==> src/rtl/counter_pkg.sv <==
// Shared defaults and encodings for the modulo-N counter.
// Down counting is compiled in only with COUNTER_MODN_DOWN_EN.
package counter_pkg;

   localparam int CNT_WIDTH   = 4;
   localparam int CNT_DEF_MOD = 6;

   typedef enum logic {
      DIR_UP   = 1'b0,
      DIR_DOWN = 1'b1
   } dir_e;

   typedef enum logic [1:0] {
      OP_HOLD,
      OP_COUNT,
      OP_LOAD,
      OP_CLR
   } op_e;

endpackage

==> src/rtl/counter_modn_if.sv <==
// Control and status bundle of the modulo-N counter.
// The counter is the slave; whoever drives controls is the master.
interface counter_modn_if
   import counter_pkg::*;
#(
   parameter int WIDTH = CNT_WIDTH
);

   logic             clr;
   logic             load;
   logic [WIDTH-1:0] load_val;
   logic             en;
   logic             dir;
   logic             mod_sel;
   logic [WIDTH-1:0] mod_val;
   logic [WIDTH-1:0] q;
   logic             carry_out;
   logic             out_clk;

   modport master (
      output clr, load, load_val, en, dir, mod_sel, mod_val,
      input  q, carry_out, out_clk
   );

   modport slave (
      input  clr, load, load_val, en, dir, mod_sel, mod_val,
      output q, carry_out, out_clk
   );

endinterface

==> src/rtl/counter_modn_next.sv <==
// Next-count, wrap and divided-clock logic of the modulo-N counter.
// Down counting is present only with COUNTER_MODN_DOWN_EN defined.
module counter_modn_next
   import counter_pkg::*;
#(
   parameter int WIDTH   = CNT_WIDTH,
   parameter int DEF_MOD = CNT_DEF_MOD
) (
   input  logic             rst,
   input  logic [WIDTH-1:0] q,
   input  logic             out_clk,
   input  logic             clr,
   input  logic             load,
   input  logic [WIDTH-1:0] load_val,
   input  logic             en,
   input  logic             dir,
   input  logic             mod_sel,
   input  logic [WIDTH-1:0] mod_val,
   output logic [WIDTH-1:0] q_nxt,
   output logic             out_clk_nxt,
   output logic             carry_out
);

   localparam logic [WIDTH-1:0] DEF_M = WIDTH'(DEF_MOD);

   logic [WIDTH-1:0] m_sel;
   logic [WIDTH-1:0] last;
   logic [WIDTH-1:0] cnt_nxt;
   logic             cnt_wrap;
   logic             in_range;
   logic             ld_ok;
   logic             wrap;
   op_e              op;

   assign m_sel = mod_sel ? mod_val : DEF_M;
   assign last  = m_sel - WIDTH'(1);

   // a zero modulus stands for 2^WIDTH: every value is in range
   assign in_range = (m_sel == '0) || (q < m_sel);
   assign ld_ok    = (m_sel == '0) || (load_val < m_sel);

`ifdef COUNTER_MODN_DOWN_EN
   always_comb begin
      cnt_nxt  = q;
      cnt_wrap = 1'b0;
      if (dir == DIR_DOWN) begin
         if (q == '0) begin
            cnt_nxt  = last;
            cnt_wrap = 1'b1;
         end else if (in_range) begin
            cnt_nxt = q - WIDTH'(1);
         end else begin
            cnt_nxt = last;
         end
      end else if (q >= last) begin
         cnt_nxt  = '0;
         cnt_wrap = 1'b1;
      end else begin
         cnt_nxt = q + WIDTH'(1);
      end
   end
`else
   logic unused_dir;
   logic unused_range;

   assign unused_dir   = dir;
   assign unused_range = in_range;

   always_comb begin
      cnt_nxt  = q + WIDTH'(1);
      cnt_wrap = 1'b0;
      if (q >= last) begin
         cnt_nxt  = '0;
         cnt_wrap = 1'b1;
      end
   end
`endif

   always_comb begin
      op = OP_HOLD;
      unique case (1'b1)
         clr:                   op = OP_CLR;
         (!clr && load):        op = OP_LOAD;
         (!clr && !load && en): op = OP_COUNT;
         default:               op = OP_HOLD;
      endcase
   end

   always_comb begin
      q_nxt       = q;
      out_clk_nxt = out_clk;
      wrap        = 1'b0;
      unique case (op)
         OP_CLR: begin
            q_nxt       = '0;
            out_clk_nxt = 1'b0;
         end
         OP_LOAD: begin
            q_nxt = ld_ok ? load_val : '0;
         end
         OP_COUNT: begin
            q_nxt       = cnt_nxt;
            wrap        = cnt_wrap;
            out_clk_nxt = out_clk ^ cnt_wrap;
         end
         default: begin
            q_nxt = q;
         end
      endcase
   end

   assign carry_out = wrap & rst;

endmodule

==> src/rtl/counter_modn.sv <==
// Modulo-N up/down counter with cascade carry and divided clock.
// Build with COUNTER_MODN_DOWN_EN to enable down counting.
module counter_modn
   import counter_pkg::*;
#(
   parameter int WIDTH   = CNT_WIDTH,
   parameter int DEF_MOD = CNT_DEF_MOD
) (
   input logic           in_clk,
   input logic           rst,
   counter_modn_if.slave bus
);

   logic [WIDTH-1:0] q_r;
   logic [WIDTH-1:0] q_nxt;
   logic             out_clk_r;
   logic             out_clk_nxt;
   logic             carry;

   counter_modn_next #(
      .WIDTH   (WIDTH),
      .DEF_MOD (DEF_MOD)
   ) u_next (
      .rst         (rst),
      .q           (q_r),
      .out_clk     (out_clk_r),
      .clr         (bus.clr),
      .load        (bus.load),
      .load_val    (bus.load_val),
      .en          (bus.en),
      .dir         (bus.dir),
      .mod_sel     (bus.mod_sel),
      .mod_val     (bus.mod_val),
      .q_nxt       (q_nxt),
      .out_clk_nxt (out_clk_nxt),
      .carry_out   (carry)
   );

   always_ff @(posedge in_clk or negedge rst) begin
      if (!rst) begin
         q_r       <= '0;
         out_clk_r <= 1'b0;
      end else begin
         q_r       <= q_nxt;
         out_clk_r <= out_clk_nxt;
      end
   end

   assign bus.q         = q_r;
   assign bus.out_clk   = out_clk_r;
   assign bus.carry_out = carry;

endmodule

==> src/flat_wrapper.sv <==
// flat-port wrapper written by rule: the top's interface ports become plain ports
module counter_modn_flat import counter_pkg::*;
#(
   parameter int WIDTH   = CNT_WIDTH,
   parameter int DEF_MOD = CNT_DEF_MOD
)
  (in_clk, rst, bus_clr, bus_load, bus_load_val, bus_en, bus_dir, bus_mod_sel, bus_mod_val, bus_q, bus_carry_out, bus_out_clk);
  counter_modn_if #(.WIDTH(WIDTH)) bus_i ();
  input logic in_clk;
  input logic rst;
  input wire logic [$bits(bus_i.clr)-1:0] bus_clr;
  input wire logic [$bits(bus_i.load)-1:0] bus_load;
  input wire logic [$bits(bus_i.load_val)-1:0] bus_load_val;
  input wire logic [$bits(bus_i.en)-1:0] bus_en;
  input wire logic [$bits(bus_i.dir)-1:0] bus_dir;
  input wire logic [$bits(bus_i.mod_sel)-1:0] bus_mod_sel;
  input wire logic [$bits(bus_i.mod_val)-1:0] bus_mod_val;
  output wire logic [$bits(bus_i.q)-1:0] bus_q;
  output wire logic [$bits(bus_i.carry_out)-1:0] bus_carry_out;
  output wire logic [$bits(bus_i.out_clk)-1:0] bus_out_clk;
  assign bus_i.clr = bus_clr;
  assign bus_i.load = bus_load;
  assign bus_i.load_val = bus_load_val;
  assign bus_i.en = bus_en;
  assign bus_i.dir = bus_dir;
  assign bus_i.mod_sel = bus_mod_sel;
  assign bus_i.mod_val = bus_mod_val;
  assign bus_q = bus_i.q;
  assign bus_carry_out = bus_i.carry_out;
  assign bus_out_clk = bus_i.out_clk;
  counter_modn #(.WIDTH(WIDTH), .DEF_MOD(DEF_MOD)) u_core (.in_clk(in_clk), .rst(rst), .bus(bus_i));
endmodule
==> config.mk <==
export PLATFORM = asap7
export DESIGN_NAME = counter_modn_flat
export DESIGN_NICKNAME = d
export VERILOG_FILES = /design/src/rtl/counter_pkg.sv /design/src/rtl/counter_modn_if.sv /design/src/rtl/counter_modn_next.sv /design/src/rtl/counter_modn.sv /design/src/flat_wrapper.sv
export SDC_FILE = /design/constraint.sdc
export NUM_CORES = 1
export LEC_CHECK = 0
export ABC_AREA = 1
export BUFFER_PORTS_ARGS = -buffer_cell BUFx2_ASAP7_75t_R
export CAP_MARGIN = 10
export CORE_MARGIN = 1
export CORE_UTILIZATION = 43
export CORNER = TC
export CTS_BUF_LIST = BUFx8_ASAP7_75t_R
export DETAILED_ROUTE_END_ITERATION = 8
export PLACE_DENSITY = 0.73
export SYNTH_ARGS = -nofsm -noshare
export SYNTH_HDL_FRONTEND = slang
export SYNTH_SLANG_ARGS = --single-unit
==> constraint.sdc <==
# times in ps, capacitances in fF
create_clock -name in_clk -period 220 [get_ports in_clk]
set_input_delay 11 -clock in_clk [delete_from_list [all_inputs] [get_ports in_clk]]
set_output_delay 11 -clock in_clk [all_outputs]
set_load 2 [all_outputs]
==> asap7_excerpts/config.mk <==
# From asap7/config.mk (excerpt)
# A value set with ?= is a default, which the design's own settings replace.
export DONT_USE_CELLS          = *x1p*_ASAP7* *xp*_ASAP7*
export DONT_USE_CELLS          += SDF* ICG*
export IO_PLACER_H             ?= M4
export IO_PLACER_V             ?= M5
export PLACE_DENSITY ?= 0.60
export MIN_ROUTING_LAYER       ?= M2
export MIN_CLK_ROUTING_LAYER   ?= M4
export MAX_ROUTING_LAYER       ?= M7
==> asap7_excerpts/tech.lef <==
# From asap7/lef/asap7_tech_1x_201209.lef (excerpt)
LAYER M2
  TYPE ROUTING ;
  DIRECTION HORIZONTAL ;
  WIDTH 0.018 ;
  PITCH 0.045 0.036 ;
END M2
LAYER M3
  TYPE ROUTING ;
  DIRECTION VERTICAL ;
  PITCH 0.036 ;
  WIDTH 0.018 ;
END M3
LAYER M4
  TYPE ROUTING ;
  DIRECTION HORIZONTAL ;
  PITCH 0.048 ;
  WIDTH 0.024 ;
END M4
LAYER M5
  TYPE ROUTING ;
  DIRECTION VERTICAL ;
  PITCH 0.048 ;
  WIDTH 0.024 ;
END M5
LAYER M6
  TYPE ROUTING ;
  DIRECTION HORIZONTAL ;
  PITCH 0.064 ;
  WIDTH 0.032 ;
END M6
LAYER M7
  TYPE ROUTING ;
  DIRECTION VERTICAL ;
  PITCH 0.064 ;
  WIDTH 0.032 ;
  TYPE ROUTING ;
  DIRECTION VERTICAL ;
END M7
# From asap7/lef/asap7sc7p5t_28_R_1x_220121a.lef (excerpt)
SITE asap7sc7p5t
  CLASS CORE ;
  SIZE 0.054 BY 0.270 ;
END asap7sc7p5t
==> asap7_excerpts/setRC.tcl <==
# From asap7/setRC.tcl (excerpt)
# Resistance in kohm and capacitance in fF, per um of wire. Final timing uses extracted values instead.
set_layer_rc -layer M2 -resistance 4.62311E-02 -capacitance 1.84542E-01
set_layer_rc -layer M3 -resistance 3.63251E-02 -capacitance 1.53955E-01
set_layer_rc -layer M4 -resistance 2.03083E-02 -capacitance 1.89434E-01
set_layer_rc -layer M5 -resistance 1.93005E-02 -capacitance 1.71593E-01
set_layer_rc -layer M6 -resistance 1.18619E-02 -capacitance 1.76146E-01
set_layer_rc -layer M7 -resistance 1.25311E-02 -capacitance 1.47030E-01
set_wire_rc -signal -resistance 3.23151E-02 -capacitance 1.73323E-01
set_wire_rc -clock -resistance 5.13971E-02 -capacitance 1.44549E-01
==> asap7_excerpts/cells.lib <==
/* An excerpt, not the whole library; the values are those that the flow read. Cells: for some kinds
   of gate, the type with the most total area after synthesis of the first run. Some cells of the
   worst setup path after layout of the first run are included. Delay tables are given for some arcs
   of that path, cut to the rows and columns near its slews and loads. Where several tables fit an
   arc's edges, the slowest sets its delay; tables that set no delay on this path are left out.
   Units and nominal conditions, the same in each file, are given once. Other cells, attributes and
   tables are omitted. */
/* asap7/lib/NLDM/asap7sc7p5t_AO_RVT_TT_nldm_211120.lib.gz */
library (asap7sc7p5t_AO_RVT_TT_nldm_211120) {
  delay_model : table_lookup;
  capacitive_load_unit (1,ff);
  leakage_power_unit : "1pW";
  time_unit : "1ps";
  voltage_unit : "1V";
  nom_temperature : 25;
  nom_voltage : 0.7;
  operating_conditions (PVT_0P7V_25C) {
    process : 1;
    temperature : 25;
    voltage : 0.7;
  }
  lu_table_template (delay_template_7x7_x1) {
    variable_1 : input_net_transition;
    variable_2 : total_output_net_capacitance;
  }
  cell (AOI21x1_ASAP7_75t_R) {
    area : 0.11664;
    leakage_power () {
      value : 126.959;
    }
    pin (Y) {
      direction : output;
      function : "(!A1 * !B) + (!A2 * !B)";
      max_capacitance : 23.04;
      timing () {
        related_pin : "A1";
        timing_sense : negative_unate;
        timing_type : combinational;
        cell_rise (delay_template_7x7_x1) {
          index_1 ("5, 10, 20");
          index_2 ("1.44, 2.88, 5.76");
          values ( \
            "12.7172, 18.4167, 29.631", \
            "13.9756, 19.7324, 31.0021", \
            "16.4899, 22.2574, 33.635" \
          );
        }
      }
    }
    pin (A1) {
      direction : input;
      capacitance : 1.11252;
    }
    pin (A2) {
      direction : input;
      capacitance : 0.963289;
    }
    pin (B) {
      direction : input;
      capacitance : 1.13437;
    }
  }
}
/* asap7/lib/NLDM/asap7sc7p5t_INVBUF_RVT_TT_nldm_220122.lib.gz */
library (asap7sc7p5t_INVBUF_RVT_TT_nldm_211120) {
  lu_table_template (delay_template_7x7_x1) {
    variable_1 : input_net_transition;
    variable_2 : total_output_net_capacitance;
  }
  cell (BUFx3_ASAP7_75t_R) {
    area : 0.08748;
    pin (Y) {
      direction : output;
      function : "A";
      max_capacitance : 92.16;
      timing () {
        related_pin : "A";
        timing_sense : positive_unate;
        timing_type : combinational;
        cell_rise (delay_template_7x7_x1) {
          index_1 ("5, 10, 20");
          index_2 ("1.44, 2.88, 5.76");
          values ( \
            "15.3359, 17.743, 21.9643", \
            "17.108, 19.5031, 23.7218", \
            "20.3993, 22.7706, 26.961" \
          );
        }
      }
    }
    pin (A) {
      direction : input;
      capacitance : 0.62959;
    }
  }
}
/* asap7/lib/NLDM/asap7sc7p5t_OA_RVT_TT_nldm_211120.lib.gz */
library (asap7sc7p5t_OA_RVT_TT_nldm_211120) {
  lu_table_template (delay_template_7x7_x1) {
    variable_1 : input_net_transition;
    variable_2 : total_output_net_capacitance;
  }
  cell (OAI21x1_ASAP7_75t_R) {
    area : 0.11664;
    pin (Y) {
      direction : output;
      function : "(!A1 * !A2) + (!B)";
      max_capacitance : 46.08;
      timing () {
        related_pin : "B";
        timing_sense : negative_unate;
        timing_type : combinational;
        when : "(!A1 * A2)";
        cell_fall (delay_template_7x7_x1) {
          index_1 ("10, 20, 40, 80");
          index_2 ("0.72, 1.44");
          values ( \
            "9.81541, 11.8825", \
            "12.418, 15.0063", \
            "15.9785, 19.4435", \
            "20.6534, 25.3402" \
          );
        }
      }
    }
    pin (A1) {
      direction : input;
      capacitance : 1.1124;
    }
    pin (A2) {
      direction : input;
      capacitance : 0.952497;
    }
    pin (B) {
      direction : input;
      capacitance : 1.25069;
    }
  }
}
/* asap7/lib/NLDM/asap7sc7p5t_SEQ_RVT_TT_nldm_220123.lib */
library (asap7sc7p5t_SEQ_RVT_TT_nldm_220123) {
  lu_table_template (delay_template_7x7) {
    variable_1 : input_net_transition;
    variable_2 : total_output_net_capacitance;
  }
  cell (DFFASRHQNx1_ASAP7_75t_R) {
    area : 0.37908;
    leakage_power () {
      value : 288.555;
    }
    pin (QN) {
      direction : output;
      function : "IQN";
      max_capacitance : 46.08;
      timing () {
        related_pin : "CLK";
        timing_sense : non_unate;
        timing_type : rising_edge;
        cell_fall (delay_template_7x7) {
          index_1 ("5, 10");
          index_2 ("2.88, 5.76");
          values ( \
            "67.2161, 80.6453", \
            "68.9454, 82.3745" \
          );
        }
      }
    }
    pin (CLK) {
      direction : input;
      capacitance : 0.462899;
    }
    pin (D) {
      direction : input;
      capacitance : 0.561679;
    }
    pin (RESETN) {
      direction : input;
      capacitance : 0.73979;
    }
    pin (SETN) {
      direction : input;
      capacitance : 1.07945;
    }
    ff (IQN,IQNN) {
      clear : "!SETN";
      clocked_on : "CLK";
      next_state : "!D";
      preset : "!RESETN";
    }
  }
}
/* asap7/lib/NLDM/asap7sc7p5t_SIMPLE_RVT_TT_nldm_211120.lib.gz */
library (asap7sc7p5t_SIMPLE_RVT_TT_nldm_211120) {
  lu_table_template (delay_template_7x7_x1) {
    variable_1 : input_net_transition;
    variable_2 : total_output_net_capacitance;
  }
  cell (AND3x1_ASAP7_75t_R) {
    area : 0.08748;
    pin (Y) {
      direction : output;
      function : "(A * B * C)";
      max_capacitance : 46.08;
      timing () {
        related_pin : "A";
        timing_sense : positive_unate;
        timing_type : combinational;
        cell_rise (delay_template_7x7_x1) {
          index_1 ("10, 20, 40");
          index_2 ("0.72, 1.44");
          values ( \
            "23.199, 27.0287", \
            "26.0651, 29.7847", \
            "30.938, 34.7693" \
          );
        }
      }
    }
    pin (A) {
      direction : input;
      capacitance : 0.589755;
    }
    pin (B) {
      direction : input;
      capacitance : 0.553015;
    }
    pin (C) {
      direction : input;
      capacitance : 0.55229;
    }
  }
  cell (NAND2x1_ASAP7_75t_R) {
    area : 0.08748;
    leakage_power () {
      value : 91.2355;
    }
    pin (Y) {
      direction : output;
      function : "(!A) + (!B)";
      max_capacitance : 46.08;
    }
    pin (A) {
      direction : input;
      capacitance : 0.990183;
    }
    pin (B) {
      direction : input;
      capacitance : 0.990331;
    }
  }
  cell (NOR2x1_ASAP7_75t_R) {
    area : 0.08748;
    pin (Y) {
      direction : output;
      function : "(!A * !B)";
      max_capacitance : 46.08;
      timing () {
        related_pin : "A";
        timing_sense : negative_unate;
        timing_type : combinational;
        cell_rise (delay_template_7x7_x1) {
          index_1 ("20, 40, 80");
          index_2 ("1.44, 2.88");
          values ( \
            "16.6966, 22.4117", \
            "20.6124, 27.3509", \
            "25.9927, 34.468" \
          );
        }
      }
    }
    pin (A) {
      direction : input;
      capacitance : 1.00136;
    }
    pin (B) {
      direction : input;
      capacitance : 1.01718;
    }
  }
  cell (NOR3x1_ASAP7_75t_R) {
    area : 0.16038;
    pin (Y) {
      direction : output;
      function : "(!A * !B * !C)";
      max_capacitance : 46.08;
      timing () {
        related_pin : "A";
        timing_sense : negative_unate;
        timing_type : combinational;
        cell_fall (delay_template_7x7_x1) {
          index_1 ("10, 20, 40, 80");
          index_2 ("1.44, 2.88, 5.76");
          values ( \
            "12.7289, 17.6523, 27.2404", \
            "16.1143, 21.1043, 30.5789", \
            "21.0426, 27.5127, 37.5618", \
            "27.9896, 36.6271, 50.0996" \
          );
        }
      }
    }
    pin (A) {
      direction : input;
      capacitance : 1.31584;
    }
    pin (B) {
      direction : input;
      capacitance : 1.27821;
    }
    pin (C) {
      direction : input;
      capacitance : 1.2352;
    }
  }
}
# The excerpt's cells in the synthesized netlist of the first run
# synth_cells_by_type
cell_type,n,total_area_um2
DFFASRHQNx1,5,1.895
AOI21x1,14,1.633
NAND2x1,13,1.137
NOR2x1,11,0.962
OAI21x1,7,0.816
AND3x1,9,0.787
NOR3x1,2,0.321
types not in the excerpt (13),39,3.033
all cells,100,10.585

# Slew, load and delay along the final worst setup path of the first run
# Loads are pin plus wire capacitance. Wire resistance can move a delay away from a plain table lookup.
# layout_launch
kind,reg2out
launch_clk_at_ps,40.7
# layout_path_arcs
cell_type,arc,edges,input_wire_delay_ps,input_transition_ps,output_load_fF,cell_delay_ps,out_arrival_ps
DFFASRHQNx1,CLK -> QN,rise -> fall,0.0,9.5,3.24,70.3,111.1
NOR2x1,A -> Y,fall -> rise,0.1,41.1,2.83,27.2,138.4
NOR3x1,A -> Y,rise -> fall,0.3,34.9,2.52,24.3,162.9
OAI21x1,A2 -> Y,fall -> rise,0.1,29.7,2.14,22.1,185.2
OAI21x1,B -> Y,rise -> fall,0.2,29.6,1.16,15.9,201.3
AOI21x1,A1 -> Y,fall -> rise,0.1,17.2,2.54,20.0,221.4
AND3x1,A -> Y,rise -> rise,0.3,30.8,0.64,28.3,250.0
BUFx3,A -> Y,rise -> rise,0.0,12.7,2.13,19.0,269.1
# layout_path_end
t_arrival_ps,269.3
required_time_ps,209.0
path_slack_ps,-60.3

==> impl_metrics.csv, run 1 <==
group,metric,value,unit
yosys,syn_inst,100,
timing,fin_skew,0.587,ps
setup_path,crit_start,"u_core.bus.q[0]",
clock_network,cts_tree,"built",
detailed_routing,route.detailed.drc,0,
outcome,status,"finished, violations left",
outcome,violations,"negative setup slack",
global_route,grt_pass1_wl,387,um
timing,fmax,3570,MHz
placement,portBuffers,19,
setup_path,worst_setup_path_start_kind,"register",
finish,diodes,0,
global_route,grt_max_degree,8,
yosys,yosysSeqAreaShare,17.9,%
yosys,synth-seq-cells,5,
timing,worst_pin_slew,59.8,ps
die,die_x,6.96,um
detailed_routing,drt_wl_total,211,um
setup_path,critPathKind,"reg -> out",
global_route,grt-ovfl-total,0,
setup_path,critical_path.top_delay_family,"simple AND/OR/NAND/NOR gates",
timing,setup_viol,6,
placement,hpwl,187,um
pwr,power.total,0.144,mW
global_route,grt_pass1_vias,940,
clock_network,path_clk_slew,10,ps
clock_network,clock-root-buffer,"BUFx8",
pwr,vdd_drop_max,0.00448,V
die,die_h,6.96,um
pwr,power.density,9230,nW/um^2
detailed_routing,wl_per_cell,1.15,um
yosys,synth_warnings,1,
detailed_routing,vias,952,
setup_path,crit_top_cell,"OAI21x1",
detailed_routing,drtIter0Drc,7,
setup_path,slowest_stage,"DFFASRHQNx1",
clock_network,clk_path_buf_depth,2,
clock_network,cts_buffers,3,
yosys,syn_avg_cell_area,0.106,sq um
timing,slew_violations,0,
hold_path,min_path_type,"in -> async",
setup_path,worst-path-max-fanout,3,
die,coreArea,23.9,sq um
yosys,synth_commonest_cells,"INVx1 (17), AOI21x1 (14), NAND2x1 (13), NOR2x1 (11), AND3x1 (9)",
setup_path,crit_arrival,269,ps
setup_path,cp-end-kind,"output pin",
timing,layout_min_cycle_time,280,ps
clock_network,ctsHtreeMaxLevel,1,
detailed_routing,dr.pass1.iters,2,
yosys,async_reset_ff_share,100,%
run,cap_violations,0,
clock_network,clock-sinks,5,
die,num_io_pins,21,
setup_path,cp_cell_sequence,"NOR2x1 -> NOR3x1 -> OAI21x1 -> OAI21x1 -> AOI21x1 -> AND3x1 -> BUFx3",
yosys,synth_top_area_share,17.9,%
placement,dp_slack,-33.1,ps
clock_network,worstSkewPairLatency,41,ps
detailed_routing,routed_via_density,5.20,
setup_path,critPathBufInv,1,
die,die_area,48.5,sq um
yosys,synth-main-ff-cell,"DFFASRHQNx1",
finish,layout-drive-gt1-share,38.8,%
setup_path,reg2reg_from,"u_core.bus.q[0]",
setup_path,max_stage_delay,70,ps
timing,setup_ws,-60.3,ps
finish,areaGrowthSynthToFinish,47.0,%
timing,rsz0062_at_grt,"yes",
yosys,synth_area,10.6,sq um
timing,finalHoldViolCount,0,
timing,post-route-period-util,127,%
pwr,power_leakage,13.0,nW
yosys,synth_area_leaders,"DFFASRHQNx1 (18%), AOI21x1 (15%), NAND2x1 (11%)",
global_route,grt_usage,6.15,%
finish,nNetsFinal,163,
die,start_util,44.3,%
detailed_routing,antenna_left,0,
die,num_rows,18,
timing,slew_headroom,81.3,%
yosys,synthDistinctLibCells,20,
yosys,synth_top_area_cell,"DFFASRHQNx1",
placement,gp_congestion,0.502,
setup_path,cp_data_required_time,209,ps
yosys,yosysMostFrequentCell,"INVx1",
[cells in the final DEF (no fill, tap or decap)]
cell         Yosys  layout
BUFx2            0      21
INVx1           17      17
BUFx3            0      17
AOI21x1         14      14
NAND2x1         13      13
NOR2x1          11      11
AND3x1           9       9
OAI21x1          7       7
INVx2            5       6
DFFASRHQNx1      5       5
TIEHIx1          1       5
AND2x2           3       3
NAND2x2          3       3
BUFx8            0       3
NOR3x1           2       2
OR3x1            2       2
NAND3x1          2       2
INVx3            1       1
NOR2x2           1       1
XOR2x2           1       1
OAI22x1          1       1
AOI22x1          1       1
AO21x1           1       1
BUFx6f           0       1
[area by class of cell]
| class | count | area [sq um] |
|---|---|---|
| fillers | 131 | 8.33 |
| multi-input cells | 71 | 7.54 |
| repair buffers | 39 | 3.16 |
| flip-flops and latches | 5 | 1.90 |
| inverters | 23 | 1.12 |
| well taps | 36 | 1.05 |
| clock buffers | 3 | 0.525 |
| tie cells | 5 | 0.219 |
| clock inverters | 1 | 0.0437 |
[worst register-to-register path, delay by kind of cell (launching register included)]
family                 cells  stage delay [ps]
DFF                        1               68
buffers and inverters      1               15
AOI/OAI and AO/OA          4               84
and+or+nand+nor            3               65
[final timing paths]
check	cells after the start	to	slack (ps)
max	7	bus_carry_out	-60
min	4	u_core.bus.out_clk	12
max reg2reg	8	u_core.bus.out_clk	-29
min reg2reg	3	u_core.bus.q[3]	82
max in group asynchronous	4	u_core.bus.q[1]	193
min in group in_clk	4	u_core.bus.q[0]	14
[layer usage]
metal | GRT usage (%) | wire length [um] | share of wire, % | up-vias
M7 | 0 | 0 | 0 | -
M6 | 0 | 0 | 0 | 0
M5 | 2.43 | 8 | 3.8 | 0
M4 | 2.21 | 18 | 8.5 | 14
M3 | 13.2 | 110 | 52 | 43
M2 | 12.0 | 73 | 35 | 490
M1 | - | - | - | 405
[power by group]
part	switching (mW)	internal (mW)	leakage (nW)	total, mW
Clock	0.0135	0.0467	0.742	0.0601
Sequential	0.00228	0.0209	0.770	0.0232
Combinational	0.0346	0.0257	11.5	0.0603
[what timing repair did]
| item | in CTS | in global routing |
|---|---|---|
| pin swaps | 9 | 0 |
| endpoints found under the hold margin | 6 | 0 |
| setup endpoints to repair | 6 | 6 |
| setup buffers | 0 | 1 |
| hold buffers | 4 | 0 |
| resized for setup | 1 | 2 |
[state kept, by name, summed over array words and instances, names as in the netlist]
| signal | flops |
|---|---|
| u_core.bus.out_clk | 1 |
| u_core.bus.q | 4 |
[per-stage QoR]
stage	util [%]	area [sq um]	hold slack [ps]	instances	setup TNS [ps]
final	65.1	15.6	12.4	183	-190
after global placement	61.0	14.6	8.24	174	-139
after detailed placement	61.0	14.6	8.65	174	-182
after global routing	65.1	15.6	15.7	183	-247
after floorplan	-	10.8	-10.2	104	-152
after CTS	64.7	15.4	13.0	182	-199
[cells by family after synthesis]
family	Yosys count	synth area share [%]
AND/OR/NAND/NOR	46	43.0
AO/OA/AOI/OAI	24	26.7
buffers and inverters	23	10.5
flip-flops	5	17.9
XOR/XNOR	1	1.52
other	1	0.413
Power figures use the tool's default switching activity.
==> run 2: changes to the inputs <==
Settings changed: BUFFER_PORTS_ARGS -buffer_cell BUFx2_ASAP7_75t_R to not set, DONT_BUFFER_PORTS set to 1, PLACE_DENSITY 0.73 to 0.65.
==> run 2 against run 1 <==
The run still ends with negative setup slack unresolved. Cell count decreased by 5.5%. Core utilization decreased by 2.9 points. Via count decreased by 0.42%. Largest power group is now clock.
==> impl_metrics.csv, run 2 (synthesized netlist as in run 1, its figures left out) <==
group,metric,value,unit
finish,fin_cells,173,
global_route,grt_pass1_wl,394,um
pwr,vdd_drop_max,0.00647,V
die,num_rows,18,
setup_path,worst_setup_path_start_kind,"register",
setup_path,critPathKind,"reg -> out",
clock_network,cts_buffers,3,
setup_path,slowest_stage,"DFFASRHQNx1",
outcome,violations,"negative setup slack",
global_route,grt_usage,6.29,%
setup_path,r2r_cells,9,
detailed_routing,routed_via_density,5.48,
timing,rsz0062_at_grt,"yes",
timing,holdWs,9.74,ps
die,coreArea,23.9,sq um
die,num_io_pins,21,
placement,hpwl,178,um
timing,worst_pin_slew,68.0,ps
pwr,power_leakage,12.3,nW
finish,layout-drive-gt1-share,35.0,%
detailed_routing,route.detailed.drc,0,
pwr,power.density,9270,nW/um^2
die,die_x,6.96,um
global_route,grt-ovfl-total,0,
finish,largest_reg_flops,4,
global_route,grt_pass1_vias,961,
detailed_routing,drt_wl_total,219,um
timing,finalHoldViolCount,0,
setup_path,cp-end-kind,"output pin",
finish,nNetsFinal,153,
placement,post-place-cells,150,
detailed_routing,dr.pass1.iters,2,
timing,slew_violations,0,
clock_network,clk_path_buf_depth,2,
finish,layout_commonest_cell,"INVx1",
global_route,grt_max_degree,8,
setup_path,cp_data_required_time,209,ps
detailed_routing,wl_per_cell,1.27,um
placement,gp_congestion,0.489,
timing,post-route-period-util,122,%
setup_path,cp_cell_sequence,"NOR2x1 -> NOR3x1 -> BUFx3 -> NOR3x1 -> OAI21x1 -> AOI21x1 -> AND3x1",
clock_network,path_clk_slew,9,ps
timing,setup_viol,6,
timing,slew_headroom,78.8,%
clock_network,ctsHtreeMaxLevel,1,
timing,fmax,3740,MHz
setup_path,max_stage_delay,69,ps
timing,layout_min_cycle_time,267,ps
detailed_routing,drtIter0Drc,6,
finish,final_util,62.2,%
finish,diodes,0,
die,die_area,48.5,sq um
placement,portBuffers,0,
timing,fin_skew,0.649,ps
die,die_h,6.96,um
hold_path,holdPathStages,4,
clock_network,worstSkewPairLatency,41,ps
timing,setup_ws,-47.5,ps
setup_path,crit_arrival,256,ps
clock_network,clock-root-buffer,"BUFx8",
setup_path,crit_top_cell,"NOR3x1",
outcome,status,"finished, violations left",
run,cap_violations,0,
detailed_routing,vias,948,
clock_network,cts_tree,"built",
setup_path,reg2reg_slack,-34,ps
clock_network,clock-sinks,5,
die,start_util,44.3,%
setup_path,worst-path-max-fanout,3,
finish,mostFrequentLayoutCells,"INVx1 (17), BUFx3 (15), AOI21x1 (14), BUFx2 (14), NAND2x1 (13)",
finish,areaGrowthSynthToFinish,40.4,%
detailed_routing,antenna_left,0,
hold_path,min_path_type,"in -> reg",
[run 2: changes by cell type in the layout (fill, tap and decap cells not counted)]
cell     previous run  this run
BUFx2              21        14
BUFx3              17        15
BUFx6f              1         0
NAND3x1             2         1
NAND3x2             0         1
[run 2: report_power, final]
part | internal [mW] | switching (mW)
combinational | 0.0231 | 0.0320
sequential | 0.0209 | 0.00220
clock | 0.0467 | 0.0129
total | 0.0906 | 0.0471
[run 2: path summary, 6_finish.rpt]
check,from,end
worst min register to register,u_core.bus.q[3],u_core.bus.q[3]
min in group asynchronous,rst,u_core.bus.q[2]
worst min-delay path,bus_load,u_core.bus.q[1]
worst max-delay path,u_core.bus.q[0],bus_carry_out
max in group asynchronous,rst,u_core.bus.q[3]
worst max register to register,u_core.bus.q[0],u_core.bus.out_clk
[run 2: area by class of cell]
type | instances | area [sq um]
multi-input cells | 71 | 7.67
flip-flops and latches | 5 | 1.90
clock inverters | 1 | 0.0437
fillers | 146 | 9.03
inverters | 23 | 1.12
well taps | 36 | 1.05
tie cells | 5 | 0.219
repair buffers | 29 | 2.33
clock buffers | 3 | 0.525
[run 2: metrics by stage]
stage	total power [mW]	area (sq um)	setup TNS [ps]	setup slack (ps)
2_1_floorplan	0.0607	10.8	-152	-29.7
3_3_place_gp	0.0693	12.7	-168	-30.8
3_5_place_dp	0.0699	12.7	-202	-37.0
4_1_cts	0.137	14.7	-182	-48.3
5_1_grt	0.143	14.9	-233	-55.4
6_report	0.138	14.9	-190	-47.5
[run 2: metal layers]
layer	track usage [%]	routed length [um]	up-vias	share of wire, %
M1	-	-	384	-
M2	10.9	67	500	31
M3	14.0	117	48	53
M4	3.15	20	16	9.1
M5	2.43	12	0	5.5
M6	0	0	0	0
M7	0	0	-	0
[run 2: what timing repair did]
action / CTS / global route
gates cloned: 0 / 0
resized for setup: 1 / 1
endpoints found under the hold margin: 10 / 0
pin swaps: 10 / 9
setup endpoints to repair: 6 / 6
hold buffers: 14 / 0
setup buffers: 5 / 1
[run 2: critical path: cells and delay by family, from the launching register on]
kind                   cells  cell delay [ps]
buffers and inverters      1               23
AO/OA/AOI/OAI              2               30
flip-flops                 1               69
AND/OR/NAND/NOR            4               92
==> run 3: changes to the inputs <==
Settings changed: MAX_ROUTING_LAYER set to M5, PLACE_DENSITY 0.65 to 0.63.
Clock period 220 ps to 285 ps, I/O delays scaled along.
==> run 3 against run 2 <==
Clock skew shrank 0.060 ps. Clock power decreased by 24%. Die area is the same. First-iteration DRC count increased by 50%. Core utilization decreased by 5.3 points. Worst hold slack got worse by 9.8 ps. The flow finishes with violations (negative hold slack). Sequential cell count stayed put. Combinational power shrank 37%. Largest cell class unchanged. Via count decreased by 11%. Sequential share of layout area increased by 1.2 points.
==> impl_metrics.csv, run 3 (synthesized netlist as in run 1, its figures left out) <==
group,metric,value,unit
detailed_routing,route.detailed.drc,0,
hold_path,min_path_type,"in -> reg",
die,die_h,6.96,um
pwr,p_switching,0.0337,mW
pwr,seqPwrFrac,18.8,%
detailed_routing,routed-wl-m4,21,um
clock_network,clock-sinks,5,
setup_path,max_stage_delay,75,ps
setup_path,crit_arrival,258,ps
detailed_routing,wl_m2,62,um
finish,layout_commonest_cell,"INVx1",
clock_network,clk_path_buf_depth,2,
outcome,violations,"negative hold slack",
die,die_area,48.5,sq um
pwr,vdd_drop_max,0.00342,V
setup_path,worst-path-max-fanout,5,
timing,setup_viol,0,
setup_path,cp_data_required_time,271,ps
timing,finalSetupTns,0,ps
pwr,pwr-share-comb,35.2,%
clock_network,clock-root-buffer,"BUFx8",
global_route,grt_max_degree,8,
finish,areaGrowthSynthToFinish,28.4,%
finish,layout-drive-gt1-share,26.6,%
setup_path,critical_path.top_delay_family,"simple AND/OR/NAND/NOR gates",
placement,hpwl,172,um
clock_network,path_clk_slew,9,ps
clock_network,worstSkewPairLatency,41,ps
global_route,grt.busiest_layer,"M3",
setup_path,worst_setup_path_start_kind,"register",
timing,worst_pin_slew,63.8,ps
finish,largest_reg_flops,4,
run,cap_violations,0,
finish,mostFrequentLayoutCells,"INVx1 (18), AOI21x1 (14), NAND2x1 (13), BUFx2 (13), NOR2x1 (11)",
global_route,use_m4,3.57,%
detailed_routing,dr.pass1.iters,4,
detailed_routing,antenna_left,0,
global_route,grt-ovfl-total,0,
clock_network,cts_tree,"built",
die,die_x,6.96,um
timing,rsz0062_at_grt,"no",
die,num_rows,18,
timing,layout_min_cycle_time,273,ps
clock_network,cts_resized,0,
placement,portBuffers,0,
setup_path,r2r_cells,9,
setup_path,critPathKind,"reg -> out",
global_route,grt_usage,7.28,%
setup_path,cp_num_cells,6,
timing,slew_violations,0,
detailed_routing,routed_via_density,5.27,
pwr,power_leakage,10.1,nW
pwr,power.density,7290,nW/um^2
setup_path,cp-end-kind,"output pin",
global_route,grt_pass1_wl,352,um
timing,post-route-period-util,95.6,%
die,start_util,44.3,%
placement,gp_congestion,0.529,
placement,dpl-instance-area,11.9,sq um
pwr,p_clk_share,46.0,%
finish,nNetsFinal,140,
die,coreArea,23.9,sq um
pwr,switching_share,34.1,%
pwr,power.internal,0.0653,mW
timing,holdWs,-0.0919,ps
die,num_io_pins,21,
setup_path,slowest_stage,"DFFASRHQNx1",
hold_path,holdPathStages,3,
timing,fin_skew,0.589,ps
clock_network,cts_buffers,3,
setup_path,cp_cell_sequence,"NOR2x1 -> NOR3x1 -> OAI21x1 -> OAI21x1 -> AOI21x1 -> AND3x1",
detailed_routing,drt_wl_total,197,um
timing,fmax,3670,MHz
timing,finalHoldViolCount,1,
outcome,status,"finished, violations left",
detailed_routing,drtIter0Drc,9,
finish,design_area,13.6,sq um
global_route,m2_usage,9.01,%
finish,diodes,0,
setup_path,critPathBufInv,0,
setup_path,crit_top_cell,"OAI21x1",
detailed_routing,wl_m3,100,um
clock_network,ctsHtreeMaxLevel,1,
detailed_routing,wl_per_cell,1.23,um
global_route,grt_pass1_vias,906,
detailed_routing,vias,843,
timing,slew_headroom,80.1,%
global_route,m3_usage,12.5,%
## run 3: changes by cell type in the layout (fill, tap and decap cells not counted), sizes merged
cell / delta
BUF: -13
## run 3: what timing repair did
action,in CTS,in global routing
hold buffers,13,0
pin swaps,1,1
endpoints found under the hold margin,10,0
setup buffers,1,1
setup endpoints to repair,1,1
## run 3: cell type report
type	instances	area (sq um)
Sequential cell	5	1.90
Clock buffer	3	0.525
Clock inverter	1	0.0437
Multi-Input combinational cell	71	7.54
Tie cell	5	0.219
Inverter	23	1.11
Fill cell	152	10.3
Tap cell	36	1.05
Timing Repair Buffer	16	1.21
## run 3: power groups by stage
stage	Combinational, mW	Clock, mW	Sequential [mW]
finish	0.0349	0.0455	0.0186
global route	0.0369	0.0470	0.0188
floorplan	0.0279	0	0.0189
CTS	0.0344	0.0459	0.0187
global placement	0.0307	0	0.0189
detailed placement	0.0311	0	0.0189
## run 3: per-stage QoR
stage / power (mW) / cells / util, % / setup slack (ps) / hold slack (ps)
after floorplan: 0.0468 / 104 / - / 32.9 / -6.91
after global placement: 0.0496 / 141 / 49.8 / 21.2 / -6.81
after detailed placement: 0.0500 / 141 / 49.8 / 18.7 / -6.80
after CTS: 0.0991 / 159 / 56.5 / 5.37 / 0.332
after global routing: 0.103 / 160 / 56.9 / 2.67 / 1.09
final: 0.0990 / 160 / 56.9 / 12.5 / -0.0919
## run 3: final timing paths
| path | start | endpoint | slack (ps) |
|---|---|---|---|
| min reg2reg | u_core.bus.out_clk | u_core.bus.out_clk | 87 |
| max in group asynchronous | rst | u_core.bus.q[1] | 257 |
| min in group asynchronous | rst | u_core.bus.out_clk | 13 |
| min | bus_load | u_core.bus.q[2] | -0.09 |
| max reg2reg | u_core.bus.q[1] | u_core.bus.out_clk | 16 |
| max | u_core.bus.q[0] | bus_carry_out | 12 |
## run 3: routing by layer
| layer | vias to the layer above | part of all wire, % |
|---|---|---|
| M7 | - | 0 |
| M2 | 431 | 31 |
| M5 | 0 | 6.6 |
| M4 | 15 | 11 |
| M3 | 38 | 51 |
| M6 | 0 | 0 |
| M1 | 359 | - |
## run 3: worst register-to-register path: stages (launching register included)
cell,delay [ps]
DFFASRHQNx1,73
NOR2x1,28
BUFx3,25
INVx1,15
NAND2x1,14
NAND3x1,15
AOI21x1,14
OAI21x1,31
OAI21x1,21
NAND2x2,15
